**src/rtl/mc_pkg.sv**
```systemverilog
// Shared types and encodings for the multicycle MIPS-style controller.
// Holds the state enum, the supported opcodes and the datapath select encodings.
package mc_pkg;

    typedef enum logic [3:0] {
        FETCH    = 4'd0,
        DECODE   = 4'd1,
        MEM_ADDR = 4'd2,
        MEM_RD   = 4'd3,
        MEM_WB   = 4'd4,
        MEM_WR   = 4'd5,
        EXEC_R   = 4'd6,
        EXEC_I   = 4'd7,
        WB_R     = 4'd8,
        WB_I     = 4'd9,
        BRANCH   = 4'd10,
        JUMP     = 4'd11,
        TRAP     = 4'd12
    } state_t;

    localparam logic [5:0] OP_RTYPE = 6'h00;
    localparam logic [5:0] OP_LW    = 6'h23;
    localparam logic [5:0] OP_SW    = 6'h2B;
    localparam logic [5:0] OP_BEQ   = 6'h04;
    localparam logic [5:0] OP_ADDI  = 6'h08;
    localparam logic [5:0] OP_J     = 6'h02;
    localparam logic [5:0] FUNCT_JR = 6'h08;

    localparam logic [1:0] SRCB_REG     = 2'b00;
    localparam logic [1:0] SRCB_FOUR    = 2'b01;
    localparam logic [1:0] SRCB_IMM     = 2'b10;
    localparam logic [1:0] SRCB_IMM_SL2 = 2'b11;

    localparam logic [1:0] ALUOP_ADD   = 2'b00;
    localparam logic [1:0] ALUOP_SUB   = 2'b01;
    localparam logic [1:0] ALUOP_FUNCT = 2'b10;

    localparam logic [1:0] PCSRC_ALU    = 2'b00;
    localparam logic [1:0] PCSRC_ALUOUT = 2'b01;
    localparam logic [1:0] PCSRC_JUMP   = 2'b10;
    localparam logic [1:0] PCSRC_REG    = 2'b11;

    // Successor of DECODE; anything not listed is unsupported and traps.
    function automatic state_t decode_next(input logic [5:0] op);
        case (op)
            OP_RTYPE:     return EXEC_R;
            OP_LW, OP_SW: return MEM_ADDR;
            OP_ADDI:      return EXEC_I;
            OP_BEQ:       return BRANCH;
            OP_J:         return JUMP;
            default:      return TRAP;
        endcase
    endfunction

endpackage

```
**src/rtl/mc_control_if.sv**
```systemverilog
// Controller <-> datapath bundle: decoder/ALU/memory status in, strobes and selects out.
// mem_rd/mem_wr act as a request that is held, with stable iord, until mem_ready completes it.
interface mc_control_if #(parameter int CNT_W = 32);
    logic [5:0]       opcode;
    logic [5:0]       funct;
    logic             mem_ready;
    logic             zero;
    logic             ir_we;
    logic             pc_we;
    logic             mem_rd;
    logic             mem_wr;
    logic             iord;
    logic             reg_we;
    logic             regdst;
    logic             memtoreg;
    logic             alusrca;
    logic [1:0]       alusrcb;
    logic [1:0]       aluop;
    logic [1:0]       pcsrc;
    logic             illegal;
    logic [3:0]       state;
    logic [CNT_W-1:0] instr_cnt;

    modport master (
        input  opcode, funct, mem_ready, zero,
        output ir_we, pc_we, mem_rd, mem_wr, iord, reg_we, regdst, memtoreg,
               alusrca, alusrcb, aluop, pcsrc, illegal, state, instr_cnt
    );

    modport slave (
        output opcode, funct, mem_ready, zero,
        input  ir_we, pc_we, mem_rd, mem_wr, iord, reg_we, regdst, memtoreg,
               alusrca, alusrcb, aluop, pcsrc, illegal, state, instr_cnt
    );
endinterface

```
**src/rtl/mc_control.sv**
```systemverilog
// Multicycle controller FSM: sequences fetch/decode/execute, counts retired
// instructions and traps on unsupported opcodes until reset.
module mc_control
    import mc_pkg::*;
#(
    parameter int CNT_W = 32
) (
    input logic         clk,
    input logic         rst,
    mc_control_if.master bus
);

    localparam logic [CNT_W-1:0] CNT_ONE = {{(CNT_W-1){1'b0}}, 1'b1};

    state_t           state_q;
    logic [5:0]       op_q;
    logic             illegal_q;
    logic [CNT_W-1:0] cnt_q;
    logic             retire;

    always_comb begin
        retire = 1'b0;
        case (state_q)
            MEM_WB, WB_R, WB_I, BRANCH, JUMP: retire = 1'b1;
            MEM_WR:                           retire = bus.mem_ready;
            EXEC_R:                           retire = (bus.funct == FUNCT_JR);
            default:                          retire = 1'b0;
        endcase
    end

    always_ff @(posedge clk or posedge rst) begin
        if (rst) begin
            state_q   <= FETCH;
            op_q      <= 6'h00;
            illegal_q <= 1'b0;
            cnt_q     <= '0;
        end else begin
            if (retire) cnt_q <= cnt_q + CNT_ONE;
            case (state_q)
                FETCH:    if (bus.mem_ready) state_q <= DECODE;
                DECODE: begin
                    op_q    <= bus.opcode;
                    state_q <= decode_next(bus.opcode);
                    if (decode_next(bus.opcode) == TRAP) illegal_q <= 1'b1;
                end
                // lw/sw split uses the opcode latched in DECODE, not the live one.
                MEM_ADDR: state_q <= (op_q == OP_SW) ? MEM_WR : MEM_RD;
                MEM_RD:   if (bus.mem_ready) state_q <= MEM_WB;
                MEM_WR:   if (bus.mem_ready) state_q <= FETCH;
                EXEC_R:   state_q <= (bus.funct == FUNCT_JR) ? FETCH : WB_R;
                EXEC_I:   state_q <= WB_I;
                MEM_WB, WB_R, WB_I, BRANCH, JUMP: state_q <= FETCH;
                TRAP:     state_q <= TRAP;
                default:  state_q <= FETCH;
            endcase
        end
    end

    always_comb begin
        bus.ir_we    = 1'b0;
        bus.pc_we    = 1'b0;
        bus.mem_rd   = 1'b0;
        bus.mem_wr   = 1'b0;
        bus.iord     = 1'b0;
        bus.reg_we   = 1'b0;
        bus.regdst   = 1'b0;
        bus.memtoreg = 1'b0;
        bus.alusrca  = 1'b0;
        bus.alusrcb  = SRCB_REG;
        bus.aluop    = ALUOP_ADD;
        bus.pcsrc    = PCSRC_ALU;
        case (state_q)
            FETCH: begin
                bus.mem_rd  = 1'b1;
                bus.alusrcb = SRCB_FOUR;
                bus.ir_we   = bus.mem_ready;
                bus.pc_we   = bus.mem_ready;
            end
            DECODE: bus.alusrcb = SRCB_IMM_SL2;
            MEM_ADDR, EXEC_I: begin
                bus.alusrca = 1'b1;
                bus.alusrcb = SRCB_IMM;
            end
            MEM_RD: begin
                bus.mem_rd = 1'b1;
                bus.iord   = 1'b1;
            end
            MEM_WB: begin
                bus.reg_we   = 1'b1;
                bus.memtoreg = 1'b1;
            end
            MEM_WR: begin
                bus.mem_wr = 1'b1;
                bus.iord   = 1'b1;
            end
            EXEC_R: begin
                bus.alusrca = 1'b1;
                bus.aluop   = ALUOP_FUNCT;
                if (bus.funct == FUNCT_JR) begin
                    bus.pc_we = 1'b1;
                    bus.pcsrc = PCSRC_REG;
                end
            end
            WB_R: begin
                bus.reg_we = 1'b1;
                bus.regdst = 1'b1;
            end
            WB_I: bus.reg_we = 1'b1;
            BRANCH: begin
                bus.alusrca = 1'b1;
                bus.aluop   = ALUOP_SUB;
                bus.pcsrc   = PCSRC_ALUOUT;
                bus.pc_we   = bus.zero;
            end
            JUMP: begin
                bus.pc_we = 1'b1;
                bus.pcsrc = PCSRC_JUMP;
            end
            default: ;
        endcase
        // Reset parks the FSM in FETCH; keep its read request quiet until release.
        if (rst) begin
            bus.ir_we  = 1'b0;
            bus.pc_we  = 1'b0;
            bus.mem_rd = 1'b0;
            bus.mem_wr = 1'b0;
            bus.reg_we = 1'b0;
        end
    end

    assign bus.illegal   = illegal_q;
    assign bus.state     = state_q;
    assign bus.instr_cnt = cnt_q;

endmodule

```
**src/flat_wrapper.sv**
```systemverilog
// flat-port wrapper written by rule: the top's interface ports become plain ports
module mc_control_flat import mc_pkg::*;
#(
    parameter int CNT_W = 32
)
  (clk, rst, bus_opcode, bus_funct, bus_mem_ready, bus_zero, bus_ir_we, bus_pc_we, bus_mem_rd, bus_mem_wr, bus_iord, bus_reg_we, bus_regdst, bus_memtoreg, bus_alusrca, bus_alusrcb, bus_aluop, bus_pcsrc, bus_illegal, bus_state, bus_instr_cnt);
  mc_control_if #(.CNT_W(CNT_W)) bus_i ();
  input logic clk;
  input logic rst;
  input wire logic [$bits(bus_i.opcode)-1:0] bus_opcode;
  input wire logic [$bits(bus_i.funct)-1:0] bus_funct;
  input wire logic [$bits(bus_i.mem_ready)-1:0] bus_mem_ready;
  input wire logic [$bits(bus_i.zero)-1:0] bus_zero;
  output wire logic [$bits(bus_i.ir_we)-1:0] bus_ir_we;
  output wire logic [$bits(bus_i.pc_we)-1:0] bus_pc_we;
  output wire logic [$bits(bus_i.mem_rd)-1:0] bus_mem_rd;
  output wire logic [$bits(bus_i.mem_wr)-1:0] bus_mem_wr;
  output wire logic [$bits(bus_i.iord)-1:0] bus_iord;
  output wire logic [$bits(bus_i.reg_we)-1:0] bus_reg_we;
  output wire logic [$bits(bus_i.regdst)-1:0] bus_regdst;
  output wire logic [$bits(bus_i.memtoreg)-1:0] bus_memtoreg;
  output wire logic [$bits(bus_i.alusrca)-1:0] bus_alusrca;
  output wire logic [$bits(bus_i.alusrcb)-1:0] bus_alusrcb;
  output wire logic [$bits(bus_i.aluop)-1:0] bus_aluop;
  output wire logic [$bits(bus_i.pcsrc)-1:0] bus_pcsrc;
  output wire logic [$bits(bus_i.illegal)-1:0] bus_illegal;
  output wire logic [$bits(bus_i.state)-1:0] bus_state;
  output wire logic [$bits(bus_i.instr_cnt)-1:0] bus_instr_cnt;
  assign bus_i.opcode = bus_opcode;
  assign bus_i.funct = bus_funct;
  assign bus_i.mem_ready = bus_mem_ready;
  assign bus_i.zero = bus_zero;
  assign bus_ir_we = bus_i.ir_we;
  assign bus_pc_we = bus_i.pc_we;
  assign bus_mem_rd = bus_i.mem_rd;
  assign bus_mem_wr = bus_i.mem_wr;
  assign bus_iord = bus_i.iord;
  assign bus_reg_we = bus_i.reg_we;
  assign bus_regdst = bus_i.regdst;
  assign bus_memtoreg = bus_i.memtoreg;
  assign bus_alusrca = bus_i.alusrca;
  assign bus_alusrcb = bus_i.alusrcb;
  assign bus_aluop = bus_i.aluop;
  assign bus_pcsrc = bus_i.pcsrc;
  assign bus_illegal = bus_i.illegal;
  assign bus_state = bus_i.state;
  assign bus_instr_cnt = bus_i.instr_cnt;
  mc_control #(.CNT_W(CNT_W)) u_core (.clk(clk), .rst(rst), .bus(bus_i));
endmodule
```
**config.mk**
```make
export PLATFORM = asap7
export DESIGN_NAME = mc_control_flat
export DESIGN_NICKNAME = d
export VERILOG_FILES = /design/src/rtl/mc_pkg.sv /design/src/rtl/mc_control_if.sv /design/src/rtl/mc_control.sv /design/src/flat_wrapper.sv
export SDC_FILE = /design/constraint.sdc
export NUM_CORES = 1
export LEC_CHECK = 0
export BUFFER_PORTS_ARGS = -buffer_cell BUFx2_ASAP7_75t_R
export CORE_MARGIN = 2.5
export CORE_UTILIZATION = 42
export CORNER = BC
export DETAILED_ROUTE_END_ITERATION = 12
export PLACE_DENSITY_LB_ADDON = 0.15
export SYNTH_ARGS = -nofsm -noshare
export SYNTH_HDL_FRONTEND = slang
export SYNTH_SLANG_ARGS = --single-unit
```
**constraint.sdc**
```tcl
# times in ps, capacitances in fF
create_clock -name clk -period 280 [get_ports clk]
set_input_delay 56 -clock clk [delete_from_list [all_inputs] [get_ports clk]]
set_output_delay 56 -clock clk [all_outputs]
set_load 2 [all_outputs]
```
==> results of run 1 <==
routing by layer:
layer / wire length (µm) / up-vias
M1: - / 1120
M2: 300 / 1581
M3: 432 / 165
M4: 86 / 47
M5: 48 / 0
M6: 0 / 0
M7: 0 / -
power by group:
group	total, mW	switching (mW)	leakage (nW)	internal, mW
clock	0.133	0.0779	0.554	0.0554
sequential	0.289	0.0381	4.95	0.251
combinational	0.526	0.272	20.8	0.254
total	0.948	0.388	26.3	0.560
path summary, 6_finish.rpt:
check	from	to	cells after the start
max	u_core.bus.state[1]$_DFFE_PP0P_	bus_pc_we	6
min	rst	u_core.op_q[2]$_DFFE_PP0P_	2
max reg2reg	u_core.bus.instr_cnt[4]$_DFFE_PP0P_	u_core.bus.instr_cnt[22]$_DFFE_PP0P_	5
min reg2reg	u_core.bus.instr_cnt[7]$_DFFE_PP0P_	u_core.bus.instr_cnt[7]$_DFFE_PP0P_	2
max in group asynchronous	rst	u_core.op_q[3]$_DFFE_PP0P_	3
min in group clk	bus_opcode[4]	u_core.op_q[4]$_DFFE_PP0P_	2
cells by family (layout without fill, tap and decap cells):
kind of cell,after synthesis,count (layout),synth area share
compound gates,35,35,0.0997
flops,43,43,0.422
other cells,1,43,0.00113
buf+inv,61,135,0.0824
simple gates,103,103,0.256
fa+ha+maj,1,1,0.00340
xor+xnor,32,32,0.135
cells in the final DEF, fill, tap and decap left out, drive strengths merged:
cell	Yosys	routed
DFFASRHQN	43	43
OA211	2	2
INV	48	49
AOI221	1	1
OR2	4	4
AOI21	1	1
OR4	17	17
AOI211	1	1
AND2	15	15
AND3	10	10
OAI21	2	2
AO32	3	3
OR5	12	12
NAND2	8	8
NOR3	1	1
AOI22	2	2
OR3	16	16
XNOR2	32	32
AND5	2	2
TIEHI	1	43
BUF	13	86
AND4	10	10
AO21	13	13
MAJ	1	1
OA21	8	8
NOR2	8	8
AO221	2	2
Yosys cell counts, types with 3 or more instances:
cell type,number
AND2x2,15
AND3x1,10
AND4x1,10
AO21x1,13
AO32x1,3
BUFx2,8
BUFx3,5
DFFASRHQNx1,43
INVx1,46
NAND2x1,8
NOR2x1,8
OA21x2,8
OR2x2,4
OR3x1,16
OR4x1,17
OR5x1,12
XNOR2x1,5
XNOR2x2,27
sequential cells by signal, indices dropped and copies added, names as in the netlist:
signal / count
u_core.bus.instr_cnt: 32
u_core.op_q: 6
u_core.bus.state: 4
u_core.bus.illegal: 1
through the flow:
stage / util / std cells / instance area [µm²] / worst slack [ps] / hold slack, ps
6_report: 0.551 / 460 / 48.1 / 17.4 / 21.5
5_1_grt: 0.551 / 460 / 48.1 / 9.61 / 18.8
4_1_cts: 0.549 / 458 / 47.9 / 4.65 / 21.3
3_5_place_dp: 0.539 / 449 / 47.1 / 40.7 / 45.8
3_3_place_gp: 0.539 / 449 / 47.1 / 41.4 / 45.9
2_1_floorplan: - / 318 / 40.4 / 6.68 / 45.7
layout make-up:
cell class / count / share of cell area
clock buffer: 7 / 0.0139
clock inverter: 1 / 0.00182
inverter: 48 / 0.0449
multi-input combinational: 171 / 0.397
sequential: 43 / 0.339
tap: 68 / 0.0412
tie: 43 / 0.0391
timing repair buffer: 79 / 0.123
repair_timing:
action                                  4_1_cts  5_1_grt
gates cloned                                  0        0
endpoints found under the setup margin        1        1
pin swaps                                     0        0
resized for setup                             0        0
hold buffers                                  0        0
setup buffers                                 1        2
critical path: cells and delay by family (launching register included):
family | cells | cell delay (ps)
buf+inv | 2 | 30
compound gates | 2 | 39
flops | 1 | 59
simple gates | 2 | 37
==> results.md, run 1 <==
- Status: complete, no violations
- Slowest stage cell, crit path: DFFASRHQNx1
- Slew Limit Headroom: 0.778
- Layout Skew: 5.23 ps
- Worst Tran Pin Value: 71.0 ps
- WL/cell: 1.89 µm
- Share of cells above drive strength 1: 0.372
- Post-synth ARST share: 1.00
- Clk root buf: BUFx2
- CTS sink cnt: 43
- Pleak: 26.3 nW
- # fillers: 495
- TritonCTS Buffers: 5
- Ant. Diodes: 0
- Ys flop type: DFFASRHQNx1
- Final setup violation count: 0
- GR Overflow Total: 0
- Worst-skew pair later-pin latency: 42 ps
- Setup slack on the worst flop-to-flop path: 35 ps
- MaxCap Viol Count: 0
- Drt initial violations: 74
- Max Clk Rate: 3.81 GHz
- Final Max Slew Viols: 0
- Worst EP required: 224 ps
- GRT M3 Usage: 0.102
- Nets: 407
- H-Tree Level Count: 2
- Nature of the critical path endpoint: primary output
- Worst EP arrival: 207 ps
- Area of the multi-input gates: 19.1 µm²
- Busiest grt layer: M3
- RSZ-0062 raised after global routing: no
- Sequential cell area: 16.3 µm²
- Max incr delay on CP: 59 ps
- M2 Use GR: 0.0960
- Peak VDD IR: 4790 µV
- M4 GRT Util: 0.0239
- Yosys top cell area share: 0.422
- Crit path time final: 263 ps
- Most frequent CP cell: AND2x2
- Die Width: 14.6 µm
- Crit path max fanout: 8
- Area grow syn2layout: 24.6%
- Fin. Hold Viols: 0
- Worst-path clk slew: 28 ps
- TritonCTS clock tree: done
- Global placement routability congestion: 0.540
- Post-Syn Area: 38.6 µm²
- First-pass GRT wire length: 1.35 mm
- Die Ht: 14.6 µm
- Port Buffers: 67
- Setup TNS: 0 ps
- Ys Warns: 1
- Starting density of the core: 0.442
- Die area: 213 µm²
- Syn Area/Cell: 0.140 µm²
- Synth area leader: DFFASRHQNx1
- Core area: 87.2 µm²
- Routed wire length: 868 µm
- Total GRT Usage: 0.0488
- Yosys cell types: 30
- Io pins: 68
- Via density per instance: 6.33
- Worst min path class: primary input to async pin
- CP cell instances: INVx3 > AND2x2 > AND2x2 > AO32x1 > OA21x2 > BUFx2
- Synthesis-stage register bit count: 43
- Total number of vias: 2913
- Register area share after synthesis: 0.422
- Max Root-Sink Buffers: 2
- Post-Syn Instances: 276
- Detail Placement HPWL: 699 µm
- Total chip power: 948 µW
- Top cells by area, synth: DFFASRHQNx1 42%, XNOR2x2 11%, INVx1 5.2%
- Setup Crit Path Kind: flip-flop to primary output
- Site Rows: 34
- Number of global-route vias before repair: 2676
- First-pass iteration count of the detailed router: 2
- Startpoint types: flip-flop
- Pin count of the biggest net entering global routing: 30
- P per Cell Area: 19700 mW/mm²
- Final ANT Viol Nets: 0
- Final Cycle Share: 0.938
- Post-route DRC violation count: 0
No activity file was read; power rests on OpenSTA's default activity.
==> inputs of run 2 (changes only) <==
Settings changed: PLACE_DENSITY_LB_ADDON 0.15 to 0.08.
==> results.md, run 2 (synthesis gave the netlist of run 1 again) <==
- Status: complete, no violations
- Final Cycle Share: 0.951 (+0.0128)
- Global placement routability congestion: 0.554 (+2.5%)
- Hold Buf Count CTS: 0 (unchanged)
- Number of global-route vias before repair: 2644 (-1.2%)
- Fin. Hold Viols: 0 (unchanged)
- Pin count of the biggest net entering global routing: 43 (+43%)
- Die area: 213 µm² (unchanged)
- CP cell instances: AND2x2 > AND2x2 > AO32x1 > OA21x2 > BUFx2
- Worst EP required: 224 ps (about the same)
- Most common cell after layout, fill and taps aside: BUFx2
- Crit path time final: 266 ps (+3.58 ps)
- Share of cells above drive strength 1: 0.368 (-0.00484)
- Drt initial violations: 91 (+23%)
- H-Tree Level Count: 2 (unchanged)
- GR Overflow Total: 0 (unchanged)
- Final ANT Viol Nets: 0 (unchanged)
- Port Buffers: 67 (unchanged)
- Worst min path class: primary input to async pin
- Crit path max fanout: 9 (+1)
- Setup Crit Path Kind: flip-flop to primary output
- M2 WL: 336 µm (+12%)
- RSZ-0062 raised after global routing: no
- Max Root-Sink Buffers: 2 (unchanged)
- Post-CTS setup buffers: 0 (-1)
- Startpoint types: flip-flop
- M4 routed WL: 90 µm (+4.7%)
- Post-route DRC violation count: 0 (unchanged)
- Worst hold slack: 16.9 ps (-4.62 ps)
- P per Cell Area: 19700 mW/mm² (+0.18%)
- Starting density of the core: 0.442 (unchanged)
- Total number of vias: 2928 (+0.51%)
- Worst-skew pair later-pin latency: 40 ps (about the same)
- CTS resizes: 0 (unchanged)
- TritonCTS Buffers: 5 (unchanged)
- Nature of the critical path endpoint: primary output
- Routed wire length: 876 µm (+0.92%)
- Pleak: 26.1 nW (-0.52%)
- Nets: 404 (-0.74%)
- Worst-path clk slew: 28 ps (about the same)
- Largest register FFs: 32 (unchanged)
- MaxCap Viol Count: 0 (unchanged)
- First-pass iteration count of the detailed router: 4 (+2)
- Die Ht: 14.6 µm (unchanged)
- Ant. Diodes: 0 (unchanged)
- # fillers: 519 (+4.8%)
- CTS sink cnt: 43 (unchanged)
- Layout Skew: 3.61 ps (-1.62 ps)
- Most frequent CP cell: AND2x2
- Slowest stage cell, crit path: DFFASRHQNx1
- Area grow syn2layout: 24.1%
- Final Max Slew Viols: 0 (unchanged)
- Die Width: 14.6 µm (unchanged)
- Detail Placement HPWL: 686 µm (-2.0%)
- Setup TNS: 0 ps (unchanged)
- Slew Limit Headroom: 0.623 (-0.156)
- WL/cell: 1.92 µm (+1.6%)
- Max incr delay on CP: 67 ps (+7 ps)
- Peak VDD IR: 5390 µV (+12%)
- Total GRT Usage: 0.0491 (+0.000300)
- Io pins: 68 (unchanged)
- M3 wire length: 405 µm (-6.3%)
- Most frequent cells in the layout: 73 x BUFx2, 46 x INVx1, 43 x DFFASRHQNx1, 43 x TIEHIx1, 27 x XNOR2x2
- Max Clk Rate: 3.76 GHz (-1.3%)
- TritonCTS clock tree: done
- Final setup violation count: 0 (unchanged)
- Clk root buf: BUFx2
- Core area: 87.2 µm² (unchanged)
- Site Rows: 34 (unchanged)
- Worst Tran Pin Value: 121 ps (+49.8 ps)
- Worst EP arrival: 210 ps (+4 ps)
- Via density per instance: 6.41 (+1.2%)
- First-pass GRT wire length: 1.36 mm (+0.15%)
[run 2: cell count changes in the layout (fill, tap and decap cells not counted), sizes merged]
cell,change
BUF,-2
INV,-1
[run 2: where the power goes]
part           total, mW  switching, mW  internal (mW)
sequential         0.294         0.0433          0.251
combinational      0.517          0.266          0.251
clock              0.135         0.0739         0.0609
total              0.946          0.384          0.562
[run 2: worst paths after layout]
kind | cells after the start | from | slack (ps) | end
min in group clk | 2 | bus_opcode[4] | 32 | u_core.op_q[4]$_DFFE_PP0P_
setup reg to reg | 5 | u_core.bus.instr_cnt[4]$_DFFE_PP0P_ | 35 | u_core.bus.instr_cnt[22]$_DFFE_PP0P_
setup / recovery | 5 | u_core.bus.state[0]$_DFFE_PP0P_ | 14 | bus_pc_we
hold / removal | 2 | rst | 17 | u_core.bus.illegal$_DFFE_PP0P_
hold reg to reg | 2 | u_core.bus.instr_cnt[7]$_DFFE_PP0P_ | 46 | u_core.bus.instr_cnt[7]$_DFFE_PP0P_
max in group asynchronous | 3 | rst | 188 | u_core.bus.instr_cnt[23]$_DFFE_PP0P_
[run 2: stage by stage]
stage               setup slack, ps  cell area (µm²)  power, mW  cells  utilization
global route                   4.69             47.9      0.989    457        0.549
finish                         13.8             47.9      0.946    457        0.549
detailed placement             40.6             47.0      0.816    448        0.538
floorplan                      6.68             40.4      0.717    318            -
global placement               41.6             47.0      0.814    448        0.538
CTS                            5.92             47.8      0.949    456        0.547
[run 2: cell type report]
class | instances | area [µm²] | area share
multi-input cells | 171 | 19.1 | 0.398
well taps | 68 | 1.98 | 0.0414
repair buffers | 76 | 5.73 | 0.120
tie cells | 43 | 1.88 | 0.0393
inverters | 48 | 2.16 | 0.0450
flip-flops and latches | 43 | 16.3 | 0.340
clock buffers | 8 | 0.787 | 0.0164
[run 2: critical path, delay by kind of cell, from the launching register on]
| family | cells | cell delay, ps |
|---|---|---|
| compound gates | 2 | 41 |
| buf+inv | 1 | 15 |
| flops | 1 | 67 |
| simple gates | 2 | 47 |
[run 2: metal layers]
layer	share of wire	up-vias	global-route usage
M7	0	-	0
M6	0	0	0
M5	0.050	0	0.0160
M4	0.10	42	0.0269
M3	0.46	158	0.0955
M2	0.38	1614	0.102
M1	-	1114	-
